File: src/rtl/unidade_controle_mc_pkg.sv
// Shared types for the multicycle MIPS control unit: state encoding, opcode/funct values and datapath mux encodings.
// ILLEGAL_TRAP_EN adds the TRAP state.
package uc_pkg;

  localparam int UC_STATE_W = 5;
  localparam int CNT_W      = $clog2(16);

  typedef enum logic [UC_STATE_W-1:0] {
    ST_FETCH      = 5'd0,
    ST_FETCH_WAIT = 5'd1,
    ST_IR_WRITE   = 5'd2,
    ST_DECODE     = 5'd3,
    ST_EXEC_R     = 5'd4,
    ST_WRITE_RD   = 5'd5,
    ST_ADDR       = 5'd6,
    ST_STORE      = 5'd7,
    ST_LOAD_RD    = 5'd8,
    ST_LOAD_WAIT  = 5'd9,
    ST_LOAD_MDR   = 5'd10,
    ST_LOAD_WB    = 5'd11,
    ST_BRANCH     = 5'd12,
    ST_JUMP       = 5'd13,
    ST_LUI        = 5'd14,
    ST_ADDI_EX    = 5'd15,
    ST_ADDI_WB    = 5'd16,
    ST_BREAK      = 5'd17
`ifdef ILLEGAL_TRAP_EN
    , ST_TRAP     = 5'd18
`endif
  } ucState_t;

  localparam logic [5:0] OP_RTYPE = 6'h00;
  localparam logic [5:0] OP_J     = 6'h02;
  localparam logic [5:0] OP_BEQ   = 6'h04;
  localparam logic [5:0] OP_BNE   = 6'h05;
  localparam logic [5:0] OP_ADDI  = 6'h08;
  localparam logic [5:0] OP_LUI   = 6'h0F;
  localparam logic [5:0] OP_LW    = 6'h23;
  localparam logic [5:0] OP_SW    = 6'h2B;

  localparam logic [5:0] FN_NOP   = 6'h00;
  localparam logic [5:0] FN_BREAK = 6'h0D;

  localparam logic [1:0] PC_ALU     = 2'b00;
  localparam logic [1:0] PC_ALUOUT  = 2'b01;
  localparam logic [1:0] PC_JUMP    = 2'b10;

  localparam logic [1:0] MR_ALUOUT  = 2'b00;
  localparam logic [1:0] MR_MDR     = 2'b01;
  localparam logic [1:0] MR_LUI     = 2'b10;

  localparam logic [1:0] BALU_B     = 2'b00;
  localparam logic [1:0] BALU_4     = 2'b01;
  localparam logic [1:0] BALU_IMM   = 2'b10;
  localparam logic [1:0] BALU_IMMSH = 2'b11;

  localparam logic [1:0] ALU_ADD    = 2'b00;
  localparam logic [1:0] ALU_SUB    = 2'b01;
  localparam logic [1:0] ALU_FUNCT  = 2'b10;

  // Counter preload so that a wait state lasts exactly `lat` cycles.
  function automatic logic [CNT_W-1:0] waitInit(input int lat);
    return (lat > 0) ? CNT_W'(lat - 1) : '0;
  endfunction

endpackage

File: src/rtl/uc_wait_counter.sv
// Memory wait down-counter shared by the fetch and load wait states.
// Load has priority over decrement; holds at zero.
module uc_wait_counter
  import uc_pkg::*;
(
  input  logic             clock,
  input  logic             reset,
  input  logic             load,
  input  logic [CNT_W-1:0] loadVal,
  input  logic             dec,
  output logic             zero
);

  logic [CNT_W-1:0] count;

  always_ff @(posedge clock or negedge reset) begin
    if (!reset) begin
      count <= '0;
    end else if (load) begin
      count <= loadVal;
    end else if (dec && (count != '0)) begin
      count <= count - 1'b1;
    end
  end

  assign zero = (count == '0);

endmodule

File: src/rtl/unidade_controle_mc.sv
// Multicycle MIPS control unit: Moore FSM, outputs decoded from state only; memory wait of MEM_LATENCY cycles.
// No handshake: instruction length is fixed per opcode. ILLEGAL_TRAP_EN makes unknown opcodes trap instead of acting as nop.
module unidade_controle_mc
  import uc_pkg::*;
#(
  parameter int MEM_LATENCY = 1,
  parameter int STATE_W     = 5
) (
  input  logic               clock,
  input  logic               reset,
  input  logic [5:0]         OPcode,
  input  logic [5:0]         funct,
  output logic               EscreveMem,
  output logic               EscrevePC,
  output logic               EscrevePCCond,
  output logic               BranchNE,
  output logic [1:0]         OrigPC,
  output logic               RegDst,
  output logic               EscreveReg,
  output logic [1:0]         MemparaReg,
  output logic               IouD,
  output logic               EscreveIR,
  output logic               EscreveMDR,
  output logic               EscreveAluOut,
  output logic               OrigAALU,
  output logic [1:0]         OrigBALU,
  output logic [1:0]         OpALU,
  output logic               Halt,
  output logic               Trap,
  output logic [STATE_W-1:0] State
);

  localparam logic [CNT_W-1:0] WAIT_INIT = waitInit(MEM_LATENCY);

  ucState_t state, nextState;
  logic     isBne, isLoad;
  logic     cntLoad, cntDec, cntZero;

  uc_wait_counter waitCnt (
    .clock   (clock),
    .reset   (reset),
    .load    (cntLoad),
    .loadVal (WAIT_INIT),
    .dec     (cntDec),
    .zero    (cntZero)
  );

  // The opcode is only trusted in DECODE; later states use these captured flags.
  always_ff @(posedge clock or negedge reset) begin
    if (!reset) begin
      state  <= ST_FETCH;
      isBne  <= 1'b0;
      isLoad <= 1'b0;
    end else begin
      state <= nextState;
      if (state == ST_DECODE) begin
        isBne  <= (OPcode == OP_BNE);
        isLoad <= (OPcode == OP_LW);
      end
    end
  end

  always_comb begin
    nextState = ST_FETCH;
    cntLoad   = 1'b0;
    cntDec    = 1'b0;
    case (state)
      ST_FETCH: begin
        if (MEM_LATENCY > 0) begin
          nextState = ST_FETCH_WAIT;
          cntLoad   = 1'b1;
        end else begin
          nextState = ST_IR_WRITE;
        end
      end
      ST_FETCH_WAIT: begin
        nextState = cntZero ? ST_IR_WRITE : ST_FETCH_WAIT;
        cntDec    = 1'b1;
      end
      ST_IR_WRITE: nextState = ST_DECODE;
      ST_DECODE: begin
        case (OPcode)
          OP_RTYPE: begin
            if (funct == FN_BREAK)    nextState = ST_BREAK;
            else if (funct == FN_NOP) nextState = ST_FETCH;
            else                      nextState = ST_EXEC_R;
          end
          OP_LW, OP_SW:   nextState = ST_ADDR;
          OP_BEQ, OP_BNE: nextState = ST_BRANCH;
          OP_J:           nextState = ST_JUMP;
          OP_LUI:         nextState = ST_LUI;
          OP_ADDI:        nextState = ST_ADDI_EX;
`ifdef ILLEGAL_TRAP_EN
          default:        nextState = ST_TRAP;
`else
          default:        nextState = ST_FETCH;
`endif
        endcase
      end
      ST_EXEC_R:  nextState = ST_WRITE_RD;
      ST_ADDR:    nextState = isLoad ? ST_LOAD_RD : ST_STORE;
      ST_LOAD_RD: begin
        if (MEM_LATENCY > 0) begin
          nextState = ST_LOAD_WAIT;
          cntLoad   = 1'b1;
        end else begin
          nextState = ST_LOAD_MDR;
        end
      end
      ST_LOAD_WAIT: begin
        nextState = cntZero ? ST_LOAD_MDR : ST_LOAD_WAIT;
        cntDec    = 1'b1;
      end
      ST_LOAD_MDR: nextState = ST_LOAD_WB;
      ST_ADDI_EX:  nextState = ST_ADDI_WB;
      ST_BREAK:    nextState = ST_BREAK;
`ifdef ILLEGAL_TRAP_EN
      ST_TRAP:     nextState = ST_TRAP;
`endif
      default:     nextState = ST_FETCH;
    endcase
  end

  always_comb begin
    EscreveMem    = 1'b0;
    EscrevePC     = 1'b0;
    EscrevePCCond = 1'b0;
    BranchNE      = 1'b0;
    OrigPC        = PC_ALU;
    RegDst        = 1'b0;
    EscreveReg    = 1'b0;
    MemparaReg    = MR_ALUOUT;
    IouD          = 1'b0;
    EscreveIR     = 1'b0;
    EscreveMDR    = 1'b0;
    EscreveAluOut = 1'b0;
    OrigAALU      = 1'b0;
    OrigBALU      = BALU_B;
    OpALU         = ALU_ADD;
    Halt          = 1'b0;
    case (state)
      ST_IR_WRITE: begin
        EscreveIR = 1'b1;
        EscrevePC = 1'b1;
        OrigBALU  = BALU_4;
      end
      ST_DECODE: begin
        OrigBALU      = BALU_IMMSH;
        EscreveAluOut = 1'b1;
      end
      ST_EXEC_R: begin
        OrigAALU      = 1'b1;
        OpALU         = ALU_FUNCT;
        EscreveAluOut = 1'b1;
      end
      ST_WRITE_RD: begin
        RegDst     = 1'b1;
        EscreveReg = 1'b1;
      end
      ST_ADDR, ST_ADDI_EX: begin
        OrigAALU      = 1'b1;
        OrigBALU      = BALU_IMM;
        EscreveAluOut = 1'b1;
      end
      ST_STORE: begin
        IouD       = 1'b1;
        EscreveMem = 1'b1;
      end
      ST_LOAD_RD, ST_LOAD_WAIT: IouD = 1'b1;
      ST_LOAD_MDR: begin
        IouD       = 1'b1;
        EscreveMDR = 1'b1;
      end
      ST_LOAD_WB: begin
        MemparaReg = MR_MDR;
        EscreveReg = 1'b1;
      end
      ST_BRANCH: begin
        OrigAALU      = 1'b1;
        OpALU         = ALU_SUB;
        EscrevePCCond = 1'b1;
        OrigPC        = PC_ALUOUT;
        BranchNE      = isBne;
      end
      ST_JUMP: begin
        EscrevePC = 1'b1;
        OrigPC    = PC_JUMP;
      end
      ST_LUI: begin
        MemparaReg = MR_LUI;
        EscreveReg = 1'b1;
      end
      ST_ADDI_WB: EscreveReg = 1'b1;
      ST_BREAK:   Halt = 1'b1;
      default: ;
    endcase
  end

`ifdef ILLEGAL_TRAP_EN
  assign Trap = (state == ST_TRAP);
`else
  assign Trap = 1'b0;
`endif

  assign State = STATE_W'(state);

endmodule

File: config.mk
export PLATFORM = asap7
export DESIGN_NAME = unidade_controle_mc
export DESIGN_NICKNAME = d
export VERILOG_FILES = /design/src/rtl/unidade_controle_mc_pkg.sv /design/src/rtl/uc_wait_counter.sv /design/src/rtl/unidade_controle_mc.sv
export SDC_FILE = /design/constraint.sdc
export NUM_CORES = 1
export LEC_CHECK = 0
export ABC_AREA = 1
export BUFFER_PORTS_ARGS = -buffer_cell BUFx4_ASAP7_75t_R
export CORE_MARGIN = 1
export CORE_UTILIZATION = 53
export CORNER = WC
export CTS_CLUSTER_DIAMETER = 50
export CTS_CLUSTER_SIZE = 25
export DETAILED_ROUTE_END_ITERATION = 8
export PLACE_DENSITY = 0.88
export SETUP_SLACK_MARGIN = 15.0
export SKIP_LAST_GASP = 1
export SLEW_MARGIN = 25
export SYNTH_ARGS = -nofsm -noshare
export SYNTH_HDL_FRONTEND = slang
export SYNTH_SLANG_ARGS = --single-unit
File: constraint.sdc
# times in ps, capacitances in fF
create_clock -name clock -period 590 [get_ports clock]
set_input_delay 177 -clock clock [delete_from_list [all_inputs] [get_ports clock]]
set_output_delay 177 -clock clock [all_outputs]
set_load 2 [all_outputs]
Yosys cells after proc, flatten, opt, wreduce, memory -nomap -nowiden
Index checks and enable logic that the tools add are counted.
{"block": "op_classes", "n_addsub": 1, "eq_ne": 25, "n_mux": 27, "n_reduce_logical": 17}
{"operator": "$pmux 5 s11", "n": 1}
{"operator": "$eq 5x4->1 const B", "n": 8}
{"operator": "$pmux 5 s6", "n": 1}
{"operator": "$eq 5x3->1 const B", "n": 4}
{"operator": "$eq 6x4->1 const B", "n": 3}
{"operator": "$reduce_or 4->1", "n": 4}
{"operator": "$mux 1", "n": 14}
{"operator": "$eq 6x3->1 const B", "n": 2}
{"operator": "$eq 6x6->1 const B", "n": 2}
{"operator": "$logic_not 6->1", "n": 2}
{"operator": "$mux 4", "n": 3}
{"operator": "$pmux 2 s2", "n": 3}
{"operator": "$reduce_or 2->1", "n": 6}
{"operator": "$eq 5x2->1 const B", "n": 2}
{"operator": "$eq 5x5->1 const B", "n": 2}
{"operator": "$eq 6x2->1 const B", "n": 1}
{"operator": "$pmux 2 s3", "n": 1}
{"operator": "$eq 5x1->1 const B", "n": 1}
{"operator": "$logic_not 5->1", "n": 1}
{"operator": "$mux 5", "n": 1}
{"operator": "$logic_not 4->1", "n": 1}
{"operator": "$mux 2", "n": 2}
{"operator": "$reduce_bool 4->1", "n": 1}
{"operator": "$sub 4x1->4 const B", "n": 1}
{"operator": "other kinds (3)", "n": 3}
{"block": "totals", "reg_bits": 11, "input_bits": 14, "out_inout_bits": 26, "word_cells": 74}

Depth between registers and ports, before layout
Gate-level depths: netlist of the first run.
{"block": "logic_depth", "ltp_word": 6, "depth_mapped": 7, "mapped_depth_nobuf": 7}

Modules after synthesis
Synthesis of the first run repeated with hierarchy kept, for this count alone.
{"block": "hier_totals", "cells_unflattened": 162, "area_unflattened_um2": 19.858}
{"module": "unidade_controle_mc", "n_inst": 1, "cells_each": 128, "area_per_inst_um2": 15.280, "seq_area_each_um2": 2.654}
{"module": "uc_wait_counter", "n_inst": 1, "cells_each": 34, "area_per_inst_um2": 4.578, "seq_area_each_um2": 1.516}

Worst setup path before layout of the first run
Ideal clock, no wire load.
{"block": "synth_timing", "path_type": "register to output", "startpoint": "reg state[2] (netlist: State[2])", "endpoint": "out EscreveAluOut", "t_arrival_ps": 312.3, "t_required_ps": 413.0, "path_slack_ps": 100.7, "stages_incl_launch_ff": 6, "path_buffers": 1, "cell_sequence": "DFFASRHQNx1 BUFx12f AND2x4 NAND3x2 INVx3 OR4x1"}
{"block": "synth_via", "elab_chain_len": 3, "elab_cells_between_ends": 6, "classes_between": "eq/ne: 4; mux: 1; reduce/logical: 1"}
{"element": "from (decl)", "line_no": "unidade_controle_mc.sv:35", "source": "ucState_t state, nextState;"}
{"element": "from (signal assigned)", "line_no": "unidade_controle_mc.sv:55", "source": "state <= nextState;"}
{"element": "$eq 5x2->1, or another cell as far along", "line_no": "unidade_controle_mc.sv:141", "source": "case (state)"}
{"element": "$reduce_or 4->1 (no source line) (*)"}
{"element": "$mux 1 (*)", "line_no": "unidade_controle_mc.sv:141"}
{"element": "to (decl)", "line_no": "unidade_controle_mc.sv:24", "source": "output logic EscreveAluOut,"}
Mark *: on every way between the ends. The rest lies on a longest branch, timed or not.

Worst setup path after layout of the first run
{"block": "layout_timing", "startpoint": "reg state[4] (netlist: State[4])", "endpoint": "out EscreveReg"}
{"block": "layout_via", "elab_chain_len": 3, "elab_cells_between_ends": 6, "classes_between": "eq/ne: 4; mux: 1; reduce/logical: 1"}
{"element": "$eq 5x4->1, or another cell as far along", "line_no": "unidade_controle_mc.sv:141"}
{"element": "$reduce_or 4->1 (no source line) (*)"}
{"element": "$mux 1 (*)", "line_no": "unidade_controle_mc.sv:141"}
{"element": "to (decl)", "line_no": "unidade_controle_mc.sv:19", "source": "output logic EscreveReg,"}
Marks and branches as above.

==> results of run 1 <==
## per-layer routing
layer	track usage, %	share of wire, %
M4	2.57	11
M3	18.4	54
M6	0	0
M5	2.67	3.1
M2	13.5	32
M7	0	0
## final cells by class
class | instances | area [um^2]
Sequential cell | 11 | 4.17
Fill cell | 123 | 6.47
Tap cell | 42 | 1.22
Clock buffer | 4 | 0.292
Inverter | 25 | 1.39
Multi-Input combinational cell | 102 | 11.9
Tie cell | 12 | 0.525
Timing Repair Buffer | 70 | 6.79
## synth_stat cells, drive strengths merged
library cell / n / area (um^2)
AND2: 9 / 0.846
OA21: 2 / 0.204
OA211: 2 / 0.233
OR4: 1 / 0.102
AO21: 3 / 0.262
BUF: 8 / 1.22
NAND2: 21 / 1.90
OR3: 3 / 0.277
AND4: 3 / 0.306
DFFASRHQN: 11 / 4.17
OAI21: 8 / 0.933
NOR3: 4 / 0.642
TIEHI: 1 / 0.0437
AND3: 10 / 0.889
AOI21: 5 / 0.583
OAI22: 1 / 0.146
NAND3: 8 / 1.68
NOR2: 19 / 2.01
AO22: 1 / 0.131
TIELO: 1 / 0.0437
OR2: 2 / 0.175
INV: 25 / 1.37
## worst max-delay path, delay by kind of cell (launching register included)
kind	cells	cell delay (ps)
compound gates	1	35
flops	1	110
simple gates	3	91
buf+inv	3	100
## flip-flops by register name (all words and copies together), names as in the netlist
name / flops
waitCnt.count: 4
State: 5
isBne: 1
isLoad: 1
## power by group through the flow
| stage | clock network, W | logic (W) | registers [W] |
|---|---|---|---|
| 2_1_floorplan | 0 | 0.0000779 | 0.0000255 |
| 3_3_place_gp | 0 | 0.0000891 | 0.0000280 |
| 3_5_place_dp | 0 | 0.0000910 | 0.0000283 |
| 4_1_cts | 0.0000113 | 0.000101 | 0.0000260 |
| 5_1_grt | 0.0000121 | 0.000118 | 0.0000252 |
| 6_report | 0.0000115 | 0.000113 | 0.0000250 |
## kinds of logic (layout without fill, tap and decap cells)
kind of cell,count (synthesis),in the layout,synth area share (%)
other,2,12,0.482
buffers and inverters,33,99,14.3
and+or+nand+nor,80,80,48.6
AOI/OAI and AO/OA,22,22,13.7
DFF,11,11,23.0
## through the flow
| step | hold WS, ps | std cells | setup slack (ps) | utilization [%] |
|---|---|---|---|---|
| after floorplan | 83.6 | 158 | 101 | - |
| after global placement | 86.3 | 234 | 46.9 | 69.5 |
| after detailed placement | 88.4 | 234 | 42.1 | 69.5 |
| after CTS | 87.7 | 253 | 11.8 | 75.0 |
| after global routing | 89.0 | 266 | 6.65 | 80.2 |
| final | 86.4 | 266 | 15.8 | 80.2 |
## worst paths after layout
| path | endpoint | slack (ps) |
|---|---|---|
| setup / recovery | EscreveReg | 16 |
| setup reg to reg | State[0] | 189 |
| hold / removal | waitCnt.count[2] | 86 |
| min in group asynchronous | State[1] | 114 |
| hold reg to reg | waitCnt.count[2] | 86 |
| max in group asynchronous | State[0] | 455 |
## what timing repair did
item	in CTS	in global routing
setup endpoints to repair	9	6
setup buffers	15	13
pin swaps	4	10
resized for setup	9	15
==> impl_metrics.tcl, run 1 <==
set metrics [dict create \
    fmax_mhz 1740 \
    reg2regPathDepth 9 \
    drive_above_1_share_pct 52.2 \
    min_from "waitCnt.count[2]" \
    ys_types 34 \
    grt_max_degree 12 \
    drt-m2-wl_um 133 \
    wl_per_cell_um 1.56 \
    hpwl_um 295 \
    clock_sinks 11 \
    antenna_cells 0 \
    hold_buffers 0 \
    reg2reg_from "State[1]" \
    path_cells "BUFx6f > BUFx6f > NAND2x2 > NOR2x2 > AO21x1 > OR3x2 > BUFx6f" \
    die_area_um2 61.7 \
    comb_power_share_pct 75.6 \
    power_w 0.000150 \
    htreeDepth 1 \
    whs_path_depth 1 \
    layout.nets 239 \
    ys_seq_area_share_pct 23.0 \
    first_global_vias 1426 \
    place.gp.congestion 0.463 \
    startpoint "State[4]" \
    switchingPower_w 0.0000714 \
    overflow 0 \
    worstPathArrival_ps 397 \
    cts.clk_slew.worst_paths_ps 33 \
    post_dp_cell_area_um2 22.8 \
    cts_tree "built" \
    critPathMaxStageDelay_ps 110 \
    mostFrequentLayoutCells "35 x BUFx4, 25 x BUFx2, 18 x NAND2x1" \
    synth_cells 148 \
    grt_use_total_pct 7.68 \
    cp_max_fo 7 \
    rsz0062_at_grt "true" \
    firstDrtPassIters 2 \
    std_cell_rows 21 \
    slew_headroom_pct 65.1 \
    ant_nets 0 \
    via_per_inst 5.67 \
    fin_area_um2 26.3 \
    p_per_area_nw_per_um2 5700 \
    p_leak_nw 394 \
    slowest_stage "DFFASRHQNx1" \
    dr_wl_m4_um 44 \
    port_buffers 38 \
    wirelength_um 414 \
    p_seq_share_pct 16.7 \
    hold_viol 0 \
    p_int_w 0.0000780 \
    drc 0 \
    synth.yosys.warnings 1 \
    path_common_cell "BUFx6f" \
    core-area_um2 32.8 \
    start_util_pct 55.5 \
    cts_buffer_depth 2 \
    fin_setup_tns_ps 0 \
    synthToLayoutAreaGrowth_pct 44.7 \
    io_pins 40 \
    hp-class "reg -> reg" \
    drt_iter0_drc 9 \
    run_status "complete, no violations" \
    ir_worst_vdd_mv 5.84 \
    cts-root-buf "BUFx2" \
    required_ps 413 \
    startpoint_type "register" \
    finClkSkew_ps 5.03 \
    timing.critical_path.to_type "primary output" \
    max_cap_violations 0 \
    slew_violations 0 \
    sw_frac_of_total_pct 47.7 \
    post-route-min-period_ps 574 \
    final_common_cell "BUFx4" \
    fp.dieW_um 7.85 \
    wl_m3_um 223 \
    via_count 1508 \
    synth_area_um2 18.2 \
    finalCritPeriodShare_pct 97.3 \
    die_h_um 7.85 \
    p_clk_share_pct 7.7 \
    path_class "reg -> out" \
    ys_seq_elements 11 \
    clk_latency_ps 61 \
    setup_viol 0 \
    tightestPinTransition_ps 112 \
    numCtsBuffers 3 \
    grt_pass1_wl_um 605 \
    avgSynthCellArea_um2 0.123 \
]
No activity file was read; power rests on OpenSTA's default activity.
==> inputs of run 2 (changes only) <==
Settings changed: PLACE_DENSITY 0.88 to 0.84.
==> impl_metrics.tcl, run 2 (same netlist as run 1, synthesis figures left out) <==
set metrics [dict create \
    grt_util_m4_pct 2.85 \
    worstPathArrival_ps 403 \
    overflow 0 \
    use_m2_pct 13.5 \
    fmax_mhz 1720 \
    hp-class "reg -> reg" \
    hold_ws_ps 92.2 \
    slew_headroom_pct 65.0 \
    port_buffers 38 \
    path_cells "NOR2x2 > NAND2x2 > NOR2x2 > AO21x1 > OR3x2 > BUFx6f" \
    gr-usage-m3_pct 17.1 \
    hold_viol 0 \
    clk_latency_ps 60 \
    antenna_cells 0 \
    largest_reg_flops 5 \
    timing.critical_path.to_type "primary output" \
    post_dp_cell_area_um2 22.8 \
    place.gp.congestion 0.486 \
    std_cell_rows 21 \
    die_area_um2 61.7 \
    grt_max_degree 12 \
    cp_num_buf_inv 1 \
    startpoint_type "register" \
    rsz0062_at_grt "true" \
    critPathMaxStageDelay_ps 125 \
    drive_above_1_share_pct 50.9 \
    core-area_um2 32.8 \
    cts_tree "built" \
    power_w 0.000148 \
    ir_worst_vdd_mv 5.93 \
    p_leak_nw 391 \
    fp.dieW_um 7.85 \
    numCtsBuffers 3 \
    wl_per_cell_um 1.58 \
    hpwl_um 298 \
    grt_use_total_pct 7.44 \
    post-route-min-period_ps 580 \
    finClkSkew_ps 4.46 \
    fin_area_um2 26.1 \
    cts-root-buf "BUFx2" \
    mostFrequentLayoutCells "34 x BUFx4, 23 x BUFx2, 18 x NAND2x1" \
    via_count 1504 \
    clock_sinks 11 \
    grt-busiest-layer "M3" \
    max_cap_violations 0 \
    cts.clk_slew.worst_paths_ps 33 \
    p_per_area_nw_per_um2 5680 \
    firstDrtPassIters 2 \
    finalCritPeriodShare_pct 98.3 \
    final_common_cell "BUFx4" \
    wirelength_um 416 \
    tightestPinTransition_ps 112 \
    fill_cells 142 \
    path_class "reg -> out" \
    slowest_stage "DFFASRHQNx1" \
    required_ps 413 \
    drt_iter0_drc 40 \
    start_util_pct 55.5 \
    slew_violations 0 \
    layout.nets 237 \
    via_per_inst 5.70 \
    grt_pass1_wl_um 580 \
    drc 0 \
    run_status "complete, no violations" \
    ant_nets 0 \
    die_h_um 7.85 \
    path_common_cell "NOR2x2" \
    io_pins 40 \
    synthToLayoutAreaGrowth_pct 43.4 \
    htreeDepth 1 \
    setup_viol 0 \
    cp_max_fo 4 \
    dp_slack_ps 36.7 \
    cts_buffer_depth 2 \
    crit_family "simple AND/OR/NAND/NOR gates" \
    first_global_vias 1353 \
    layout_setup_ws_ps 10.1 \
]
## run 2: worst paths after layout
check	start	endpoint	cells past startpoint	slack [ps]
max in group asynchronous	reset	waitCnt.count[1]	1	455
hold reg to reg	waitCnt.count[2]	waitCnt.count[2]	1	92
hold / removal	waitCnt.count[2]	waitCnt.count[2]	1	92
min in group asynchronous	reset	isLoad	1	117
setup / recovery	State[0]	EscreveReg	6	10
setup reg to reg	State[0]	State[0]	7	177
## run 2: where the power goes
group | switching (W) | internal, W | leakage (nW) | total [W]
sequential | 0.00000626 | 0.0000204 | 22.3 | 0.0000267
clock | 0.00000581 | 0.00000534 | 3.77 | 0.0000111
combinational | 0.0000583 | 0.0000515 | 365 | 0.000110
## run 2: layer usage
metal	wire length, um	vias up
M1	-	600
M2	123	799
M3	232	84
M4	42	21
M5	18	0
M6	0	0
M7	0	-
## run 2: per-stage QoR
stage	utilization, %	std cells	TNS [ps]
6_report	79.5	264	0
5_1_grt	79.5	264	-1.23
2_1_floorplan	-	158	0
3_3_place_gp	69.6	234	0
4_1_cts	74.3	248	0
3_5_place_dp	69.6	234	0
## run 2: layout make-up
type | instances | area [um^2] | area share [%]
Tap cell | 42 | 1.22 | 4.70
Inverter | 25 | 1.39 | 5.32
Clock buffer | 4 | 0.292 | 1.12
Multi-Input combinational cell | 102 | 11.7 | 44.8
Timing Repair Buffer | 68 | 6.78 | 26.0
Tie cell | 12 | 0.525 | 2.01
Sequential cell | 11 | 4.17 | 16.0
## run 2: repair_timing
item | CTS | global route
gates resized for setup | 16 | 5
setup buffers | 10 | 15
hold buffers | 0 | 0
gates cloned | 0 | 1
setup endpoints to repair | 9 | 9
hold endpoints to repair | 0 | 0
pin swaps | 4 | 7
